<file path="config.mk">
export PLATFORM = ihp-sg13g2
export DESIGN_NAME = alu_op_arbiter_flat
export DESIGN_NICKNAME = d
export VERILOG_FILES = /design/src/rtl/alu_op_arbiter_if.sv /design/src/rtl/alu_op_arbiter.sv /design/src/flat_wrapper.sv
export SDC_FILE = /design/constraint.sdc
export NUM_CORES = 1
export LEC_CHECK = 0
export BUFFER_PORTS_ARGS = -buffer_cell sg13g2_buf_1
export CAP_MARGIN = 0
export CELL_PAD_IN_SITES_DETAIL_PLACEMENT = 0
export CELL_PAD_IN_SITES_GLOBAL_PLACEMENT = 2
export CORE_MARGIN = 22
export CORE_UTILIZATION = 31
export CTS_CLUSTER_SIZE = 6
export DETAILED_ROUTE_END_ITERATION = 16
export GPL_ROUTABILITY_DRIVEN = 0
export PLACE_DENSITY_LB_ADDON = 0.1
export SETUP_SLACK_MARGIN = 0.02
export SYNTH_ARGS = -nofsm -noshare
export SYNTH_HDL_FRONTEND = slang
export SYNTH_SLANG_ARGS = --single-unit
</file>
<file path="constraint.sdc">
create_clock -name clk -period 2.39 [get_ports clk]
set_input_delay 0.1195 -clock clk [delete_from_list [all_inputs] [get_ports clk]]
set_output_delay 0.1195 -clock clk [all_outputs]
set_load 0.005 [all_outputs]
</file>
<file path="src/rtl/alu_op_arbiter_if.sv">
// Request, ALU and response bundle for alu_op_arbiter; the slave modport is the arbiter's
// view and the master modport is the requester/ALU/consumer environment's view.
interface alu_op_arbiter_if #(
   parameter int DATA_W = 8,
   parameter int SEL_W  = 3,
   parameter int N_REQ  = 4,
   parameter int ID_W   = 2
);
   logic [N_REQ-1:0]        req_valid;
   logic [N_REQ-1:0]        req_ready;
   logic [N_REQ*SEL_W-1:0]  req_op;
   logic [N_REQ*DATA_W-1:0] req_a;
   logic [N_REQ*DATA_W-1:0] req_b;
   logic [DATA_W-1:0]       alu_a;
   logic [DATA_W-1:0]       alu_b;
   logic [SEL_W-1:0]        alu_sel;
   logic [DATA_W-1:0]       alu_y;
   logic                    rsp_valid;
   logic                    rsp_ready;
   logic [ID_W-1:0]         rsp_id;
   logic [DATA_W-1:0]       rsp_data;
   logic                    busy;

   modport slave (
      input  req_valid, req_op, req_a, req_b, alu_y, rsp_ready,
      output req_ready, alu_a, alu_b, alu_sel, rsp_valid, rsp_id, rsp_data, busy
   );

   modport master (
      output req_valid, req_op, req_a, req_b, alu_y, rsp_ready,
      input  req_ready, alu_a, alu_b, alu_sel, rsp_valid, rsp_id, rsp_data, busy
   );
endinterface

</file>
<file path="src/rtl/alu_op_arbiter.sv">
// Shares one ALU among four requesters: grant, issue registered operands, capture result,
// return it with the owner id. Define ALU_ARB_FIXED_PRIO_EN for fixed lowest-index priority.
module alu_op_arbiter #(
   parameter int DATA_W = 8,
   parameter int SEL_W  = 3,
   parameter int N_REQ  = 4,
   parameter int ID_W   = 2
) (
   input logic             clk,
   input logic             rst,
   alu_op_arbiter_if.slave bus
);
   localparam logic [1:0] ST_IDLE = 2'd0;
   localparam logic [1:0] ST_EXEC = 2'd1;
   localparam logic [1:0] ST_RESP = 2'd2;

   logic [1:0]        state_r;
   logic [DATA_W-1:0] alu_a_r;
   logic [DATA_W-1:0] alu_b_r;
   logic [SEL_W-1:0]  alu_sel_r;
   logic [DATA_W-1:0] rsp_data_r;
   logic [ID_W-1:0]   rsp_id_r;
   logic              rsp_valid_r;
   logic [ID_W-1:0]   prio_base_s;
   logic [ID_W-1:0]   grant_id_s;
   logic              grant_found_s;
   logic              rsp_done_s;
   logic [N_REQ-1:0]  req_ready_s;

   assign rsp_done_s = (state_r == ST_RESP) && rsp_valid_r && bus.rsp_ready;

`ifdef ALU_ARB_FIXED_PRIO_EN
   assign prio_base_s = {ID_W{1'b0}};
`else
   logic [ID_W-1:0] ptr_r;

   // Round-robin pointer advances past the served requester once its response completes
   always_ff @(posedge clk) begin
      if (rst) begin
         ptr_r <= {ID_W{1'b0}};
      end else if (rsp_done_s) begin
         ptr_r <= rsp_id_r + {{(ID_W-1){1'b0}}, 1'b1};
      end else begin
         ptr_r <= ptr_r;
      end
   end

   assign prio_base_s = ptr_r;
`endif

   // Scan from the priority base (mod N_REQ) and keep the first valid requester
   always_comb begin
      grant_found_s = 1'b0;
      grant_id_s    = {ID_W{1'b0}};
      for (int k = 0; k < N_REQ; k++) begin
         grant_id_s    = (!grant_found_s && bus.req_valid[prio_base_s + ID_W'(k)]) ?
                         (prio_base_s + ID_W'(k)) : grant_id_s;
         grant_found_s = grant_found_s | bus.req_valid[prio_base_s + ID_W'(k)];
      end
   end

   // One-hot accept only in IDLE; reset suppresses any grant
   always_comb begin
      req_ready_s = {N_REQ{1'b0}};
      if (!rst && (state_r == ST_IDLE) && grant_found_s) begin
         req_ready_s[grant_id_s] = 1'b1;
      end else begin
         req_ready_s = {N_REQ{1'b0}};
      end
   end

   // Operation sequencer: issue operands, capture ALU result, hold response until taken
   always_ff @(posedge clk) begin
      if (rst) begin
         state_r     <= ST_IDLE;
         alu_a_r     <= {DATA_W{1'b0}};
         alu_b_r     <= {DATA_W{1'b0}};
         alu_sel_r   <= {SEL_W{1'b0}};
         rsp_valid_r <= 1'b0;
         rsp_id_r    <= {ID_W{1'b0}};
         rsp_data_r  <= {DATA_W{1'b0}};
      end else begin
         case (state_r)
            ST_IDLE: begin
               if (grant_found_s) begin
                  alu_a_r   <= bus.req_a[grant_id_s*DATA_W +: DATA_W];
                  alu_b_r   <= bus.req_b[grant_id_s*DATA_W +: DATA_W];
                  alu_sel_r <= bus.req_op[grant_id_s*SEL_W +: SEL_W];
                  rsp_id_r  <= grant_id_s;
                  state_r   <= ST_EXEC;
               end else begin
                  state_r   <= ST_IDLE;
               end
            end
            ST_EXEC: begin
               rsp_data_r  <= bus.alu_y;
               rsp_valid_r <= 1'b1;
               state_r     <= ST_RESP;
            end
            ST_RESP: begin
               if (rsp_done_s) begin
                  rsp_valid_r <= 1'b0;
                  state_r     <= ST_IDLE;
               end else begin
                  state_r     <= ST_RESP;
               end
            end
            default: begin
               rsp_valid_r <= 1'b0;
               state_r     <= ST_IDLE;
            end
         endcase
      end
   end

   assign bus.req_ready = req_ready_s;
   assign bus.alu_a     = alu_a_r;
   assign bus.alu_b     = alu_b_r;
   assign bus.alu_sel   = alu_sel_r;
   assign bus.rsp_valid = rsp_valid_r;
   assign bus.rsp_id    = rsp_id_r;
   assign bus.rsp_data  = rsp_data_r;
   assign bus.busy      = (state_r != ST_IDLE);
endmodule

</file>
<file path="src/flat_wrapper.sv">
// flat-port wrapper written by rule: the top's interface ports become plain ports
module alu_op_arbiter_flat 
#(
   parameter int DATA_W = 8,
   parameter int SEL_W  = 3,
   parameter int N_REQ  = 4,
   parameter int ID_W   = 2
)
  (clk, rst, bus_req_valid, bus_req_op, bus_req_a, bus_req_b, bus_alu_y, bus_rsp_ready, bus_req_ready, bus_alu_a, bus_alu_b, bus_alu_sel, bus_rsp_valid, bus_rsp_id, bus_rsp_data, bus_busy);
  alu_op_arbiter_if #(.DATA_W(DATA_W), .SEL_W(SEL_W), .N_REQ(N_REQ), .ID_W(ID_W)) bus_i ();
  input logic clk;
  input logic rst;
  input wire logic [$bits(bus_i.req_valid)-1:0] bus_req_valid;
  input wire logic [$bits(bus_i.req_op)-1:0] bus_req_op;
  input wire logic [$bits(bus_i.req_a)-1:0] bus_req_a;
  input wire logic [$bits(bus_i.req_b)-1:0] bus_req_b;
  input wire logic [$bits(bus_i.alu_y)-1:0] bus_alu_y;
  input wire logic [$bits(bus_i.rsp_ready)-1:0] bus_rsp_ready;
  output wire logic [$bits(bus_i.req_ready)-1:0] bus_req_ready;
  output wire logic [$bits(bus_i.alu_a)-1:0] bus_alu_a;
  output wire logic [$bits(bus_i.alu_b)-1:0] bus_alu_b;
  output wire logic [$bits(bus_i.alu_sel)-1:0] bus_alu_sel;
  output wire logic [$bits(bus_i.rsp_valid)-1:0] bus_rsp_valid;
  output wire logic [$bits(bus_i.rsp_id)-1:0] bus_rsp_id;
  output wire logic [$bits(bus_i.rsp_data)-1:0] bus_rsp_data;
  output wire logic [$bits(bus_i.busy)-1:0] bus_busy;
  assign bus_i.req_valid = bus_req_valid;
  assign bus_i.req_op = bus_req_op;
  assign bus_i.req_a = bus_req_a;
  assign bus_i.req_b = bus_req_b;
  assign bus_i.alu_y = bus_alu_y;
  assign bus_i.rsp_ready = bus_rsp_ready;
  assign bus_req_ready = bus_i.req_ready;
  assign bus_alu_a = bus_i.alu_a;
  assign bus_alu_b = bus_i.alu_b;
  assign bus_alu_sel = bus_i.alu_sel;
  assign bus_rsp_valid = bus_i.rsp_valid;
  assign bus_rsp_id = bus_i.rsp_id;
  assign bus_rsp_data = bus_i.rsp_data;
  assign bus_busy = bus_i.busy;
  alu_op_arbiter #(.DATA_W(DATA_W), .SEL_W(SEL_W), .N_REQ(N_REQ), .ID_W(ID_W)) u_core (.clk(clk), .rst(rst), .bus(bus_i));
endmodule
</file>
<file path="ihp-sg13g2_excerpts/config.mk">
# Some lines of ihp-sg13g2/config.mk
# The design's config.mk overrides what is set with ?=.
export DONT_USE_CELLS += \
sg13g2_lgcp_1 \
sg13g2_sighold \
sg13g2_slgcp_1 \
sg13g2_dfrbp_2
export CORE_MARGIN ?= 17.5
export PLACE_DENSITY ?= 0.65
export MIN_ROUTING_LAYER    ?= Metal2
export MAX_ROUTING_LAYER    ?= Metal5
</file>
<file path="ihp-sg13g2_excerpts/tech.lef">
# Some lines of ihp-sg13g2/lef/sg13g2_tech.lef
LAYER Metal1
  TYPE ROUTING ;
  DIRECTION HORIZONTAL ;
  PITCH 0.42 ;
  WIDTH 0.16 ;
END Metal1
LAYER Metal2
  TYPE ROUTING ;
  DIRECTION VERTICAL ;
  PITCH 0.48 ;
  WIDTH 0.20 ;
END Metal2
LAYER Metal3
  TYPE ROUTING ;
  DIRECTION HORIZONTAL ;
  PITCH 0.42 ;
  WIDTH 0.20 ;
END Metal3
LAYER Metal4
  TYPE ROUTING ;
  DIRECTION VERTICAL ;
  PITCH 0.48 ;
  WIDTH 0.20 ;
END Metal4
LAYER Metal5
  TYPE ROUTING ;
  DIRECTION HORIZONTAL ;
  PITCH 0.42 ;
  WIDTH 0.20 ;
END Metal5
# Some lines of ihp-sg13g2/lef/sg13g2_stdcell.lef
SITE CoreSite
  CLASS CORE ;
  SIZE 0.48 BY 3.78 ;
END CoreSite
</file>
<file path="ihp-sg13g2_excerpts/setRC.tcl">
# Some lines of ihp-sg13g2/setRC.tcl
# kohm/um and pF/um, for estimates until the routed wires are extracted.
set_layer_rc -layer Metal2 -resistance 2.53519E-03 -capacitance 1.69121E-04
set_layer_rc -layer Metal3 -resistance 1.54329E-03 -capacitance 1.82832E-04
set_layer_rc -layer Metal4 -resistance 6.31424E-04 -capacitance 1.66454E-04
set_layer_rc -layer Metal5 -resistance 6.84051E-04 -capacitance 8.57431E-05
set_wire_rc -signal -resistance 2.07259E-03 -capacitance 1.73072E-04
set_wire_rc -clock -resistance 2.48603E-03 -capacitance 1.44812E-04
</file>
<file path="ihp-sg13g2_excerpts/cells.lib">
/* An excerpt, not the whole library; the values are those that the flow read. Cells: for some kinds
   of gate, the type with the most instances after synthesis (run 1). Some cells of the worst setup
   path after synthesis (run 1) are included. Some of that path's arcs have their delay table, with
   only the index points near the path's slews and loads. Of an arc's conditions, only those that
   set its delay on the path are kept. The other tables are samples, cut to their first index
   points. Everything else is left out. */
/* ihp-sg13g2/lib/sg13g2_stdcell_typ_1p20V_25C.lib */
library (sg13g2_stdcell_typ_1p20V_25C) {
  delay_model : table_lookup;
  capacitive_load_unit (1,pf);
  leakage_power_unit : "1pW";
  time_unit : "1ns";
  voltage_unit : "1V";
  nom_temperature : 25;
  nom_voltage : 1.2;
  operating_conditions (sg13g2_stdcell_typ_1p20V_25C) {
    process : 1;
    temperature : 25;
    voltage : 1.2;
  }
  lu_table_template (TIMING_DELAY_7x7ds1) {
    variable_1 : input_net_transition;
    variable_2 : total_output_net_capacitance;
  }
  power_lut_template (passive_POWER_7x1ds1) {
    variable_1 : input_transition_time;
  }
  cell (sg13g2_a21oi_1) {
    area : 9.072;
    cell_leakage_power : 114.477;
    pin (Y) {
      direction : "output";
      function : "!((A1*A2)+B1)";
    }
    pin (A1) {
      direction : "input";
      capacitance : 0.00301392;
      rise_capacitance : 0.00298592;
      fall_capacitance : 0.00304192;
    }
    pin (A2) {
      direction : "input";
      capacitance : 0.00304949;
      rise_capacitance : 0.00309582;
      fall_capacitance : 0.00300316;
    }
    pin (B1) {
      direction : "input";
      capacitance : 0.00287829;
      rise_capacitance : 0.0029488;
      fall_capacitance : 0.00280779;
    }
  }
  cell (sg13g2_a221oi_1) {
    area : 14.5152;
    pin (Y) {
      direction : "output";
      function : "!((A1*A2)+(B1*B2)+C1)";
      timing () {
        related_pin : "B2";
        timing_sense : negative_unate;
        timing_type : combinational;
        when : "(A1 * !A2 * B1 * !C1)";
        cell_rise (TIMING_DELAY_7x7ds1) {
          index_1 ("0.0186, 0.0966");
          index_2 ("0.001, 0.0234");
          values ( \
            "0.107336, 0.3069", \
            "0.136267, 0.33759" \
          );
        }
      }
    }
    pin (A1) {
      direction : "input";
      capacitance : 0.00296655;
      rise_capacitance : 0.00294125;
      fall_capacitance : 0.00299185;
    }
    pin (A2) {
      direction : "input";
      capacitance : 0.00300247;
      rise_capacitance : 0.00305076;
      fall_capacitance : 0.00295419;
    }
    pin (B1) {
      direction : "input";
      capacitance : 0.00292453;
      rise_capacitance : 0.00291621;
      fall_capacitance : 0.00293285;
    }
    pin (B2) {
      direction : "input";
      capacitance : 0.00302059;
      rise_capacitance : 0.00308525;
      fall_capacitance : 0.00295594;
    }
    pin (C1) {
      direction : "input";
      capacitance : 0.0028559;
      rise_capacitance : 0.00293337;
      fall_capacitance : 0.00277843;
    }
  }
  cell (sg13g2_buf_8) {
    area : 23.5872;
    pin (X) {
      direction : "output";
      function : "A";
      timing () {
        related_pin : "A";
        timing_sense : positive_unate;
        timing_type : combinational;
        cell_rise (TIMING_DELAY_7x7ds1) {
          index_1 ("0.0186, 0.0966");
          index_2 ("0.001, 0.1872");
          values ( \
            "0.0558704, 0.128711", \
            "0.0936785, 0.167695" \
          );
        }
      }
    }
    pin (A) {
      direction : "input";
      capacitance : 0.00856578;
      rise_capacitance : 0.00870885;
      fall_capacitance : 0.00842272;
    }
  }
  cell (sg13g2_dfrbpq_1) {
    area : 48.9888;
    cell_leakage_power : 510.516;
    pin (Q) {
      direction : "output";
      function : "IQ";
      timing () {
        related_pin : "CLK";
        timing_sense : non_unate;
        timing_type : rising_edge;
        cell_fall (TIMING_DELAY_7x7ds1) {
          index_1 ("0.0186, 0.0966");
          index_2 ("0.001, 0.0234, 0.039");
          values ( \
            "0.154285, 0.209118, 0.243731", \
            "0.191894, 0.246853, 0.281603" \
          );
        }
      }
    }
    pin (CLK) {
      direction : "input";
      capacitance : 0.00276968;
      rise_capacitance : 0.00296935;
      fall_capacitance : 0.00253673;
      internal_power () {
        rise_power (passive_POWER_7x1ds1) {
          index_1 ("0.0186, 0.0966");
          values ( \
            "0.0110468, 0.0106605" \
          );
        }
      }
    }
    pin (D) {
      direction : "input";
      capacitance : 0.00141962;
      rise_capacitance : 0.00140953;
      fall_capacitance : 0.00142972;
    }
    pin (RESET_B) {
      direction : "input";
      capacitance : 0.00508666;
      rise_capacitance : 0.00509659;
      fall_capacitance : 0.00507838;
    }
    ff (IQ,IQN) {
      clear : "RESET_B'";
      clocked_on : "CLK";
      next_state : "D";
    }
  }
  cell (sg13g2_nand2_1) {
    area : 7.2576;
    cell_leakage_power : 81.2456;
    pin (Y) {
      direction : "output";
      function : "!(A*B)";
    }
    pin (A) {
      direction : "input";
      capacitance : 0.00288593;
      rise_capacitance : 0.00292764;
      fall_capacitance : 0.00284422;
    }
    pin (B) {
      direction : "input";
      capacitance : 0.00297812;
      rise_capacitance : 0.00309603;
      fall_capacitance : 0.0028602;
    }
  }
  cell (sg13g2_nand3_1) {
    area : 9.072;
    pin (Y) {
      direction : "output";
      function : "!(A*B*C)";
      timing () {
        related_pin : "C";
        timing_sense : negative_unate;
        timing_type : combinational;
        cell_fall (TIMING_DELAY_7x7ds1) {
          index_1 ("0.0186, 0.0966");
          index_2 ("0.001, 0.0234");
          values ( \
            "0.0571511, 0.192513", \
            "0.0828929, 0.223763" \
          );
        }
      }
    }
    pin (A) {
      direction : "input";
      capacitance : 0.00287977;
      rise_capacitance : 0.00291574;
      fall_capacitance : 0.0028438;
    }
    pin (B) {
      direction : "input";
      capacitance : 0.00300949;
      rise_capacitance : 0.00311491;
      fall_capacitance : 0.00290407;
    }
    pin (C) {
      direction : "input";
      capacitance : 0.00297917;
      rise_capacitance : 0.00310025;
      fall_capacitance : 0.00285809;
    }
  }
  cell (sg13g2_nor2b_1) {
    area : 9.072;
    pin (Y) {
      direction : "output";
      function : "!(A+!B_N)";
      timing () {
        related_pin : "A";
        timing_sense : negative_unate;
        timing_type : combinational;
        cell_rise (TIMING_DELAY_7x7ds1) {
          index_1 ("0.0186, 0.0966, 0.174");
          index_2 ("0.001, 0.0234");
          values ( \
            "0.035322, 0.168088", \
            "0.0582541, 0.20336", \
            "0.0706163, 0.236802" \
          );
        }
      }
    }
    pin (A) {
      direction : "input";
      capacitance : 0.00292348;
      rise_capacitance : 0.00299738;
      fall_capacitance : 0.00284958;
    }
    pin (B_N) {
      direction : "input";
      capacitance : 0.00226593;
      rise_capacitance : 0.00229613;
      fall_capacitance : 0.00223574;
    }
  }
  cell (sg13g2_o21ai_1) {
    area : 9.072;
    cell_leakage_power : 126.64;
    pin (Y) {
      direction : "output";
      function : "!((A1+A2)*B1)";
    }
    pin (A1) {
      direction : "input";
      capacitance : 0.00337155;
      rise_capacitance : 0.00346418;
      fall_capacitance : 0.00327892;
    }
    pin (A2) {
      direction : "input";
      capacitance : 0.0033406;
      rise_capacitance : 0.00352754;
      fall_capacitance : 0.00315366;
    }
    pin (B1) {
      direction : "input";
      capacitance : 0.00320963;
      rise_capacitance : 0.00329962;
      fall_capacitance : 0.00311964;
    }
  }
  cell (sg13g2_or3_1) {
    area : 12.7008;
    pin (X) {
      direction : "output";
      function : "(A+B+C)";
      timing () {
        related_pin : "A";
        timing_sense : positive_unate;
        timing_type : combinational;
        cell_rise (TIMING_DELAY_7x7ds1) {
          index_1 ("0.0966, 0.174, 0.3294");
          index_2 ("0.001, 0.0234");
          values ( \
            "0.105442, 0.173477", \
            "0.133239, 0.202366", \
            "0.174046, 0.245745" \
          );
        }
      }
    }
    pin (A) {
      direction : "input";
      capacitance : 0.00259423;
      rise_capacitance : 0.00260481;
      fall_capacitance : 0.00258366;
    }
    pin (B) {
      direction : "input";
      capacitance : 0.00252763;
      rise_capacitance : 0.00256438;
      fall_capacitance : 0.00249088;
    }
    pin (C) {
      direction : "input";
      capacitance : 0.00240308;
      rise_capacitance : 0.00249939;
      fall_capacitance : 0.00230678;
    }
  }
}
</file>
# ---- Word-level counts from Yosys, hierarchy flattened
# Cells that the tools add are included.
dict set report totals {
  out_inout_bits 35
  reg_bits 34
}
dict set report op_classes {
  reduce_logical 16
  multipliers 1
  n_mux 20
  bitwise_logic 4
  add_sub_neg 4
  n_shift 3
  n_eq_ne 3
  order_cmp 6
}
# op count
set op_table {}
lappend op_table {{32-bit by 6-bit indexed part select with 8-bit output} 2}
lappend op_table {{2-bit by 3-bit < comparator with 1-bit output (second input constant)} 5}
lappend op_table {{12-bit by 5-bit indexed part select with 3-bit output} 1}
lappend op_table {{2-bit two-way mux} 5}
lappend op_table {{1-bit binary-select mux with 2-bit select} 4}
lappend op_table {{1-bit logical AND} 8}
lappend op_table {{1-bit two-way mux} 7}
lappend op_table {{2-bit case mux with 3 select lines} 1}
lappend op_table {{2-bit by 1-bit adder with 2-bit output (second input constant)} 2}
lappend op_table {{2-bit adder (second input constant)} 2}
lappend op_table {{1-bit zero test} 4}
lappend op_table {{2-bit by 2-bit multiplier with 4-bit output (second input constant)} 1}
lappend op_table {{4-bit two-way mux} 1}
lappend op_table {{2-bit AND reduction} 2}
lappend op_table {{1-bit OR} 3}
lappend op_table {{1-bit case mux with 3 select lines} 1}
lappend op_table {{1-bit demux with 2-bit select} 1}
lappend op_table {{2-bit by 1-bit == test with 1-bit output (second input constant)} 1}
lappend op_table {{2-bit == test (second input constant)} 1}
lappend op_table {{2-bit by 1-bit greater-or-equal comparator with 1-bit output (second input constant)} 1}
lappend op_table {{2-bit zero test} 1}
lappend op_table {{2-bit by 1-bit inequality test with 1-bit output (second input constant)} 1}
lappend op_table {{2-bit nonzero test} 1}
lappend op_table {{1-bit inverter} 1}

# ---- Logic depth before layout (Yosys ltp)
# Gate-level depths: netlist (run 1).
dict set report depth {
  depth_word 13
  depth_mapped 8
}

# ---- Worst setup path before layout (run 1)
# No wires, ideal clock.
dict set report synth_timing {
  path_kind {reg-to-reg}
  from {register u_core.ptr_r[0], in the netlist u_core.prio_base_s[0]}
  to {register u_core.alu_a_r[2], in the netlist u_core.bus.alu_a[2]}
  n_path_buf 2
  path_slack_ps 1355
  period_less_slack_ps 1035
  required_ps 2274
  arrival_ps 919
  path_stages_with_launch 8
  path_cell_list {dfrbpq_1 nor2b_1 or3_1 buf_8 buf_8 nand3_1 a221oi_1 or2_1}
}
dict set report synth_via {
  elab_chain_len 9
  elab_cells_between_ends 26
  cone_classes {add/sub (3); shift (1); mux (12); bitwise (3); reduce/logical (7)}
}
# item line
set synth_lines {}
lappend synth_lines {{start: declaration} alu_op_arbiter.sv:35} ;# logic [ID_W-1:0] ptr_r;
lappend synth_lines {{start signal: assignment} alu_op_arbiter.sv:40} ;# ptr_r <= {ID_W{1'b0}};
lappend synth_lines {{start signal: assignment} alu_op_arbiter.sv:42} ;# ptr_r <= rsp_id_r + {{(ID_W-1){1'b0}}, 1'b1};
lappend synth_lines {{start signal: assignment} alu_op_arbiter.sv:44} ;# ptr_r <= ptr_r;
lappend synth_lines {{2-bit by 1-bit adder with 2-bit output} {alu_op_arbiter.sv:56, alu_op_arbiter.sv:57, alu_op_arbiter.sv:58}}
lappend synth_lines {{1-bit binary-select mux with 2-bit select} {alu_op_arbiter.sv:56, alu_op_arbiter.sv:58}}
lappend synth_lines {{1-bit two-way mux (not written as such)} {alu_op_arbiter.sv:56, alu_op_arbiter.sv:58}}
lappend synth_lines {{1-bit OR} alu_op_arbiter.sv:58} ;# grant_found_s = grant_found_s | bus.req_valid[prio_base_s + ID_W'(k)];
lappend synth_lines {{1-bit zero test / 1-bit OR (equally long branches)} {alu_op_arbiter.sv:56, alu_op_arbiter.sv:58}}
lappend synth_lines {{1-bit logical AND / 1-bit zero test (equally long branches)} alu_op_arbiter.sv:56} ;# grant_id_s = (!grant_found_s && bus.req_valid[prio_base_s + ID_W'(k)]) ?
lappend synth_lines {{2-bit two-way mux / 1-bit logical AND (equally long branches)} alu_op_arbiter.sv:56}
lappend synth_lines {{2-bit two-way mux} alu_op_arbiter.sv:56}
lappend synth_lines {{32-bit by 6-bit indexed part select with 8-bit output} alu_op_arbiter.sv:86} ;# alu_a_r <= bus.req_a[grant_id_s*DATA_W +: DATA_W];
lappend synth_lines {{end signal: assignment} alu_op_arbiter.sv:76} ;# alu_a_r <= {DATA_W{1'b0}};
lappend synth_lines {{end signal: assignment} alu_op_arbiter.sv:86}
lappend synth_lines {{end: declaration} alu_op_arbiter.sv:18} ;# logic [DATA_W-1:0] alu_a_r;
# Several ways; a longest one is shown, not always the timed one. The select of a mux whose other input is x is not followed.
# A chain may end at the register's enable or synchronous reset.

# ---- Final worst setup path (run 1)
dict set report layout_timing {
  from {register u_core.state_r[0]}
  to {output bus_req_ready[3]}
}
dict set report layout_via {
  elab_chain_len 4
}
# item line
set layout_lines {}
lappend layout_lines {{start: declaration} alu_op_arbiter.sv:17} ;# logic [1:0] state_r;
lappend layout_lines {{start signal: assignment} alu_op_arbiter.sv:75} ;# state_r <= ST_IDLE;
lappend layout_lines {{start signal: assignment} alu_op_arbiter.sv:90} ;# state_r <= ST_EXEC;
lappend layout_lines {{start signal: assignment} alu_op_arbiter.sv:92} ;# state_r <= ST_IDLE;
lappend layout_lines {{2-bit zero test} alu_op_arbiter.sv:65} ;# if (!rst && (state_r == ST_IDLE) && grant_found_s) begin
lappend layout_lines {{1-bit logical AND (2 in series)} alu_op_arbiter.sv:65}
lappend layout_lines {{4-bit two-way mux} alu_op_arbiter.sv:65}
lappend layout_lines {{end: declaration} flat_wrapper.sv:19} ;# output wire logic [$bits(bus_i.req_ready)-1:0] bus_req_ready;
# Every way passes these cells.

# ---- Cells and area after synthesis (run 1), for the excerpt's cell types
# cell_type count total_area_um2
set synth_cell_usage {}
lappend synth_cell_usage {a21oi_1 64 580.6}
lappend synth_cell_usage {o21ai_1 48 435.5}
lappend synth_cell_usage {nand2_1 41 297.6}
lappend synth_cell_usage {dfrbpq_1 34 1665.6}
lappend synth_cell_usage {a221oi_1 20 290.3}
lappend synth_cell_usage {nand3_1 12 108.9}
lappend synth_cell_usage {nor2b_1 9 81.6}
lappend synth_cell_usage {buf_8 6 141.5}
lappend synth_cell_usage {or3_1 1 12.7}
lappend synth_cell_usage {{types not in the excerpt (19)} 95 907.2}
lappend synth_cell_usage {{all cells} 330 4521.4}

# ---- Worst setup path after synthesis (run 1), arc by arc
# No wires, ideal clock.
dict set report synth_launch {
  path_kind {reg-to-reg}
  launch_clock_arrival_ns 0.0000
}
# cell_type arc edges input_transition_ns output_load_pF arc_delay_ns
set synth_arcs {}
lappend synth_arcs {dfrbpq_1 {CLK -> Q} {rise -> fall} 0.0000 0.0191 0.1895}
lappend synth_arcs {nor2b_1 {A -> Y} {fall -> rise} 0.0663 0.0148 0.1355}
lappend synth_arcs {or3_1 {A -> X} {rise -> rise} 0.1430 0.0087 0.1457}
lappend synth_arcs {buf_8 {A -> X} {rise -> rise} 0.0499 0.0312 0.0829}
lappend synth_arcs {buf_8 {A -> X} {rise -> rise} 0.0303 0.0289 0.0725}
lappend synth_arcs {nand3_1 {C -> Y} {rise -> fall} 0.0284 0.0030 0.0722}
lappend synth_arcs {a221oi_1 {B2 -> Y} {fall -> rise} 0.0524 0.0024 0.1319}
lappend synth_arcs {or2_1 {B -> X} {rise -> rise} 0.1007 0.0014 0.0887}
dict set report synth_path_end {
  arrival_ns 0.9190
  required_ns 2.2744
  path_slack_ns 1.3553
}

==> impl_metrics.tcl, run 1 <==
set metrics [dict create \
    run_status "complete, no violations" \
    cts-htree-levels 3 \
    grt_first_pass_wirelength_um 21330 \
    postSynthCellCount 330 \
    initialDrtViolationCount 111 \
    cts_hold_repair.buffers 0 \
    number_of_max_fanout_violations_in_the_final_report 0 \
    initial_cell_density_of_the_core_pct 32.03 \
    routed-via-count 2774 \
    final_hold_viol_count 0 \
    min_from "bus_alu_y[7]" \
    finalSetupTns_ns 0 \
    fp.dieArea_mm2 0.02715 \
    port-buffer-count 125 \
    worst_ep_required_time_ns 2.27 \
    synth_ff_type "dfrbpq_1" \
    worst_skew_pair.late_latency_ns 0.23 \
    post-dp-hpwl_um 11750 \
    grt_pass1_vias 3106 \
    yosys.cell_count.top_type "a21oi_1" \
    pins_over_slew_limit 0 \
    antenna_found_initial 0 \
    timing.slew.headroom_pct 80.74 \
    synth_cell_types 28 \
    worst_r2r_startpoint "u_core.prio_base_s[1]$_SDFFE_PP0P_" \
    crit_path_top_delay_cell "nor2_1" \
    areaGrowthSynthToFinish_pct 26.20 \
    pwr-share-seq_pct 58.7 \
    antennaDiodeCount 0 \
    switching_share_pct 25.01 \
    clock_power_share_pct 20.4 \
    pwr-share-comb_pct 20.9 \
    drc 0 \
    globalRoute.totalOverflow 0 \
    max_clock_freq_mhz 624.9 \
    ys_ff_latch 34 \
    critPathLaunchType "flop" \
    cts.sinks 34 \
    yosys-top-cells-count "64 x a21oi_1, 48 x o21ai_1, 41 x nand2_1" \
    path_class "reg2out" \
    chipWidth_um 164.8 \
    resized_gates_after_cts 0 \
    avgRoutedWirePerCell_um 28.63 \
    report.final.setup_viol 0 \
    core.rowCount 31 \
    holdWs_ns 0.05374 \
    peakVddDrop_mv 2.103 \
    post_synth_instance_area_mm2 0.004521 \
    setup.worst_path.end_class "output pin" \
    cts.root.buffer_cell "buf_4" \
    synthesis.yosys.warnings 1 \
    critical_path.startpoint "u_core.state_r[0]$_SDFF_PP0_" \
    die_y_um 164.8 \
    period_share_pct 66.96 \
    cells_along_the_critical_path "nor2_1, nand2_1, nor2_1, and3_1, buf_1" \
    final_antenna_net_count 0 \
    cts_buffers 9 \
    power_density_over_the_cells_mw_per_mm2 265.8 \
    ctsLongestPathBuffers 2 \
    worstMarginPinSlew_ns 0.4831 \
    final.min_clock_period_ns 1.600 \
    cell_internal_pwr_mw 1.137 \
    drt-total-wl_um 14430 \
    tritoncts "done" \
    grt_start_max_net_pins 9 \
    max_cap_violations 0 \
    arrival_ns 1.48 \
    cpLargestDelayFamily "simple AND/OR/NAND/NOR gates" \
    overall_routing_resource_usage_pct 7.296 \
    vias_per_cell 5.504 \
    syn_area_per_cell_um2 13.70 \
    p_leak_nw 535.1 \
    ys_top_cells_by_area "dfrbpq_1 37%, a21oi_1 13%, o21ai_1 9.6%, nand2_1 6.6%, a221oi_1 6.4%" \
    share_of_layout_cells_above_drive_strength_1_pct 2.579 \
    core_region_area_mm2 0.01412 \
    io-pin-count 126 \
    grt_setup_unrepaired "no" \
    synth_top_area_share_pct 36.84 \
    cp_num_buf_inv 1 \
    timing.hold.worst.class "in2reg" \
    fin_worst_skew_ns 0.007662 \
    synth_area_leader_cell "dfrbpq_1" \
    critical_path.most_common_cell "nor2_1" \
    max_stage_delay_ns 0.33 \
    post_cts.repair.setup_buffers 0 \
    net-switching-power_uw 379.4 \
    clkTransAtPathRegs_ns 0.05 \
    crit_path_max_fanout 8 \
    drt-pass1-iter-count 4 \
    synth.yosys.seq_area_share_pct 36.84 \
    num_tap_cells 0 \
    final_net_count 591 \
]
==> metal layers <==
layer	track usage (%)	up-vias	wire, um
Metal1	-	1515	-
Metal2	17.62	1222	7452
Metal3	12.18	37	6829
Metal4	0	0	150
Metal5	0	-	0
==> stage by stage <==
step	power [mW]	util, %	worst slack, ns	instance area (um2)	instances
floorplan	1.091	-	1.355	4761	363
global placement	1.224	39.26	0.7538	5543	489
detailed placement	1.224	39.26	0.7716	5543	489
CTS	1.543	40.42	0.7526	5706	504
global route	1.613	40.42	0.6147	5706	504
finish	1.517	40.42	0.7898	5706	504
==> power groups by stage <==
stage / combinational (mW) / sequential, mW / clock [mW]
floorplan: 0.193 / 0.898 / 0
global placement: 0.323 / 0.900 / 0
detailed placement: 0.323 / 0.901 / 0
CTS: 0.324 / 0.891 / 0.327
global route: 0.364 / 0.896 / 0.353
finish: 0.317 / 0.891 / 0.309
==> sequential cells by signal (all words and copies together), names as in the netlist <==
signal,count
u_core.bus.rsp_id,2
u_core.bus.alu_a,8
u_core.prio_base_s,2
u_core.bus.alu_sel,3
u_core.bus.rsp_data,8
u_core.bus.alu_b,8
u_core.state_r,2
u_core.bus.rsp_valid,1
==> cells by family after synthesis <==
kind of cell / after synthesis / share of synthesized area [%]
AOI/OAI and AO/OA: 134 / 29.41
other: 1 / 0.1605
xor gates and xnor gates: 1 / 0.3210
and+or+nand+nor: 116 / 23.80
buffers and inverters: 44 / 9.470
DFF: 34 / 36.84
==> cell usage in the layout (no fill, tap or decap) <==
| cell | count |
|---|---|
| tiehi | 34 |
| nand2b_1 | 3 |
| xnor2_1 | 1 |
| nor4_2 | 1 |
| and2_1 | 4 |
| o21ai_1 | 48 |
| nand3b_1 | 13 |
| a21oi_1 | 64 |
| a21o_1 | 1 |
| buf_4 | 9 |
| or2_1 | 13 |
| or3_1 | 1 |
| nor3_1 | 1 |
| nor2_1 | 7 |
| inv_1 | 20 |
| nand3_1 | 12 |
| and3_1 | 8 |
| a22oi_1 | 1 |
| inv_2 | 1 |
| nand2_1 | 41 |
| nor2b_1 | 9 |
| a221oi_1 | 20 |
| dfrbpq_1 | 34 |
| buf_2 | 1 |
| or4_1 | 2 |
| nor3_2 | 1 |
| buf_1 | 154 |
==> path summary, 6_finish.rpt <==
path,cells after the start,end,slack (ns)
worst max-delay path,5,bus_req_ready[3],0.79
worst min-delay path,3,u_core.bus.rsp_data[7]$_SDFFE_PP0P_,0.05
worst max register to register,7,u_core.bus.alu_a[3]$_SDFFE_PP0P_,0.83
worst min register to register,2,u_core.bus.rsp_data[0]$_SDFFE_PP0P_,0.30
==> area by class of cell <==
type / instances / area (um2)
timing repair buffer: 155 / 1127
fill: 966 / 8412
clock buffer: 9 / 130.6
multi-input combinational: 251 / 2420
clock inverter: 6 / 32.66
sequential: 34 / 1666
tie: 34 / 246.8
inverter: 15 / 83.46
==> worst reg2reg max path, stage delays in order (launching register included) <==
cell and delay [ns]:
dfrbpq_1 0.23, buf_1 0.18, inv_2 0.06, a221oi_1 0.42
buf_1 0.26, nand3b_1 0.11, a21oi_1 0.06, or2_1 0.12
Power figures use the tool's default switching activity.
==> run 2, diff against run 1 <==
--- a/config.mk
+++ b/config.mk
@@ -10,7 +10,7 @@
 export CELL_PAD_IN_SITES_DETAIL_PLACEMENT = 0
 export CELL_PAD_IN_SITES_GLOBAL_PLACEMENT = 2
 export CORE_MARGIN = 22
-export CORE_UTILIZATION = 31
+export CORE_UTILIZATION = 26
 export CTS_CLUSTER_SIZE = 6
 export DETAILED_ROUTE_END_ITERATION = 16
 export GPL_ROUTABILITY_DRIVEN = 0
==> constraint.sdc (replaced) <==
create_clock -name clk -period 1.44 [get_ports clk]
set_input_delay 0.072 -clock clk [delete_from_list [all_inputs] [get_ports clk]]
set_output_delay 0.072 -clock clk [all_outputs]
set_load 0.005 [all_outputs]
==> run 2 against run 1 <==
Final cell count grew 4.2%. Non-clock buffer count up 21. First-iteration DRC count increased by 8.1%. Register-to-register slack worse by 0.68 ns. Critical path depth increased by 2. Global-route usage down 0.56 points. Clock skew down 0.00086 ns. Die area is 14% higher. Sequential power up 66%. Via count grew 3.2%. Highest routed layer unchanged.
==> impl_metrics.tcl, run 2 (synthesis results as in run 1) <==
set metrics [dict create \
    timing.hold.worst.class "in2reg" \
    timing.slew.headroom_pct 85.97 \
    ctsLongestPathBuffers 2 \
    critPathLaunchType "flop" \
    dr_wl_metal3_um 7355 \
    antenna_found_initial 0 \
    crit_path_max_fanout 7 \
    grt_setup_unrepaired "no" \
    cts_buffers 9 \
    p_leak_nw 688.4 \
    clkTransAtPathRegs_ns 0.05 \
    globalRoute.totalOverflow 0 \
    max_cap_violations 0 \
    final_net_count 612 \
    worst_r2r_startpoint "u_core.prio_base_s[1]$_SDFFE_PP0P_" \
    initialDrtViolationCount 120 \
    reg2reg_to "u_core.bus.alu_a[7]$_SDFFE_PP0P_" \
    power_density_over_the_cells_mw_per_mm2 423.3 \
    worst_ep_required_time_ns 1.54 \
    pins_over_slew_limit 0 \
    pwr-share-comb_pct 22.3 \
    num_tap_cells 0 \
    tritoncts "done" \
    report.final.setup_viol 0 \
    overall_routing_resource_usage_pct 6.731 \
    avgRoutedWirePerCell_um 28.63 \
    grt_start_max_net_pins 9 \
    metal2Wirelength_um 7471 \
    layout_commonest_cell "buf_1" \
    arrival_ns 1.39 \
    switching_share_pct 24.60 \
    chipWidth_um 175.9 \
    final_hold_viol_count 0 \
    drt-total-wl_um 15030 \
    post-dp-hpwl_um 12670 \
    die_y_um 175.9 \
    cts-htree-levels 3 \
    initial_cell_density_of_the_core_pct 26.75 \
    cell_internal_pwr_mw 1.921 \
    final_antenna_net_count 0 \
    min_to "u_core.bus.rsp_data[0]$_SDFFE_PP0P_" \
    max_stage_delay_ns 0.25 \
    cts.sinks 34 \
    cells_along_the_critical_path "buf_2, or4_1, buf_1, buf_1, and3_1, o21ai_1, a21oi_1" \
    fin_worst_skew_ns 0.006798 \
    path_class "reg2reg" \
    clock_power_share_pct 19.7 \
    antennaDiodeCount 0 \
    period_share_pct 89.44 \
    number_of_max_fanout_violations_in_the_final_report 0 \
    pwr-share-seq_pct 58.0 \
    min_from "bus_alu_y[0]" \
    share_of_layout_cells_above_drive_strength_1_pct 6.286 \
    core_region_area_mm2 0.01690 \
    routed-via-count 2864 \
    setup.worst_path.end_class "flop" \
    drt-pass1-iter-count 4 \
    drc 0 \
    holdWs_ns 0.02402 \
    crit_path_top_delay_cell "or4_1" \
    metal4_wirelength_um 203 \
    run_status "complete, no violations" \
    finalSetupTns_ns 0 \
    max_clock_freq_mhz 776.4 \
    layout_common_cells "155 x buf_1, 63 x a21oi_1, 48 x o21ai_1, 40 x nand2_1, 34 x tiehi" \
    core.rowCount 34 \
    worstRegToRegCells 7 \
    io-pin-count 126 \
    fp.dieArea_mm2 0.03093 \
    worstMarginPinSlew_ns 0.3518 \
    hold_depth 3 \
    final.min_clock_period_ns 1.288 \
    cts.root.buffer_cell "buf_4" \
    net-switching-power_uw 627.1 \
    regToRegSetupSlack_ns 0.15 \
    vias_per_cell 5.455 \
    areaGrowthSynthToFinish_pct 33.19 \
    grt_first_pass_wirelength_um 22620 \
    peakVddDrop_mv 8.001 \
    fin_util_pct 35.63 \
    grt_pass1_vias 3240 \
    worst_skew_pair.late_latency_ns 0.23 \
    critical_path.most_common_cell "buf_1" \
    port-buffer-count 125 \
]
==> run 2: layer usage <==
layer	GRT usage (%)	vias up	part of all wire [%]
Metal1	-	1553	-
Metal2	15.65	1260	50
Metal3	11.67	51	49
Metal4	0	0	1.4
Metal5	0	-	0
==> run 2: repair_timing <==
action                                  CTS  global route
hold buffers                              5             1
setup buffers                             0             7
endpoints found under the setup margin    1            19
pin swaps                                 0             3
hold endpoints to repair                  5             1
gates resized for setup                   1             8
==> run 2: worst max-delay path by stage <==
stage | from | endpoint | slack, ns | depth (start not counted)
3_5_place_dp | u_core.prio_base_s[1]$_SDFFE_PP0P_ | u_core.bus.alu_a[5]$_SDFFE_PP0P_ | 0.13 | 6
6_report | u_core.prio_base_s[1]$_SDFFE_PP0P_ | u_core.bus.alu_a[7]$_SDFFE_PP0P_ | 0.15 | 7
5_1_grt | u_core.prio_base_s[1]$_SDFFE_PP0P_ | u_core.bus.alu_a[6]$_SDFFE_PP0P_ | 0.05 | 7
2_1_floorplan | u_core.prio_base_s[0]$_SDFFE_PP0P_ | u_core.bus.alu_a[2]$_SDFFE_PP0P_ | 0.41 | 7
3_3_place_gp | u_core.prio_base_s[1]$_SDFFE_PP0P_ | u_core.bus.alu_b[0]$_SDFFE_PP0P_ | 0.14 | 7
4_1_cts | u_core.state_r[0]$_SDFF_PP0_ | bus_req_ready[3] | 0.05 | 5
==> run 2: layout make-up <==
| type | instances | area (um2) |
|---|---|---|
| sequential | 34 | 1667 |
| tie | 34 | 246.8 |
| inverter | 15 | 83.46 |
| timing repair buffer | 176 | 1424 |
| multi-input combinational | 251 | 2437 |
| clock inverter | 6 | 32.66 |
| clock buffer | 9 | 130.6 |
| fill | 1199 | 10880 |
==> run 2: power by group through the flow <==
stage,logic (mW),registers (mW),clock network (mW)
2_1_floorplan,0.320,1.49,0
3_3_place_gp,0.569,1.49,0
3_5_place_dp,0.562,1.50,0
4_1_cts,0.574,1.48,0.526
5_1_grt,0.658,1.49,0.564
6_report,0.569,1.48,0.501
==> run 2: per-stage QoR <==
stage               area (um2)  power, mW  worst slack [ns]  std cells
detailed placement        5683      2.058            0.1289        497
CTS                       5929      2.581           0.05232        517
finish                    6022      2.549            0.1520        525
floorplan                 4761      1.810            0.4053        363
global route              6022      2.710           0.05339        525
global placement          5683      2.062            0.1431        497
==> run 2: critical path: cells and delay by family, from the launching register on <==
family | cells | cell delay, ns
compound gates | 2 | 0.20
buf+inv | 3 | 0.37
flops | 1 | 0.24
simple gates | 2 | 0.35
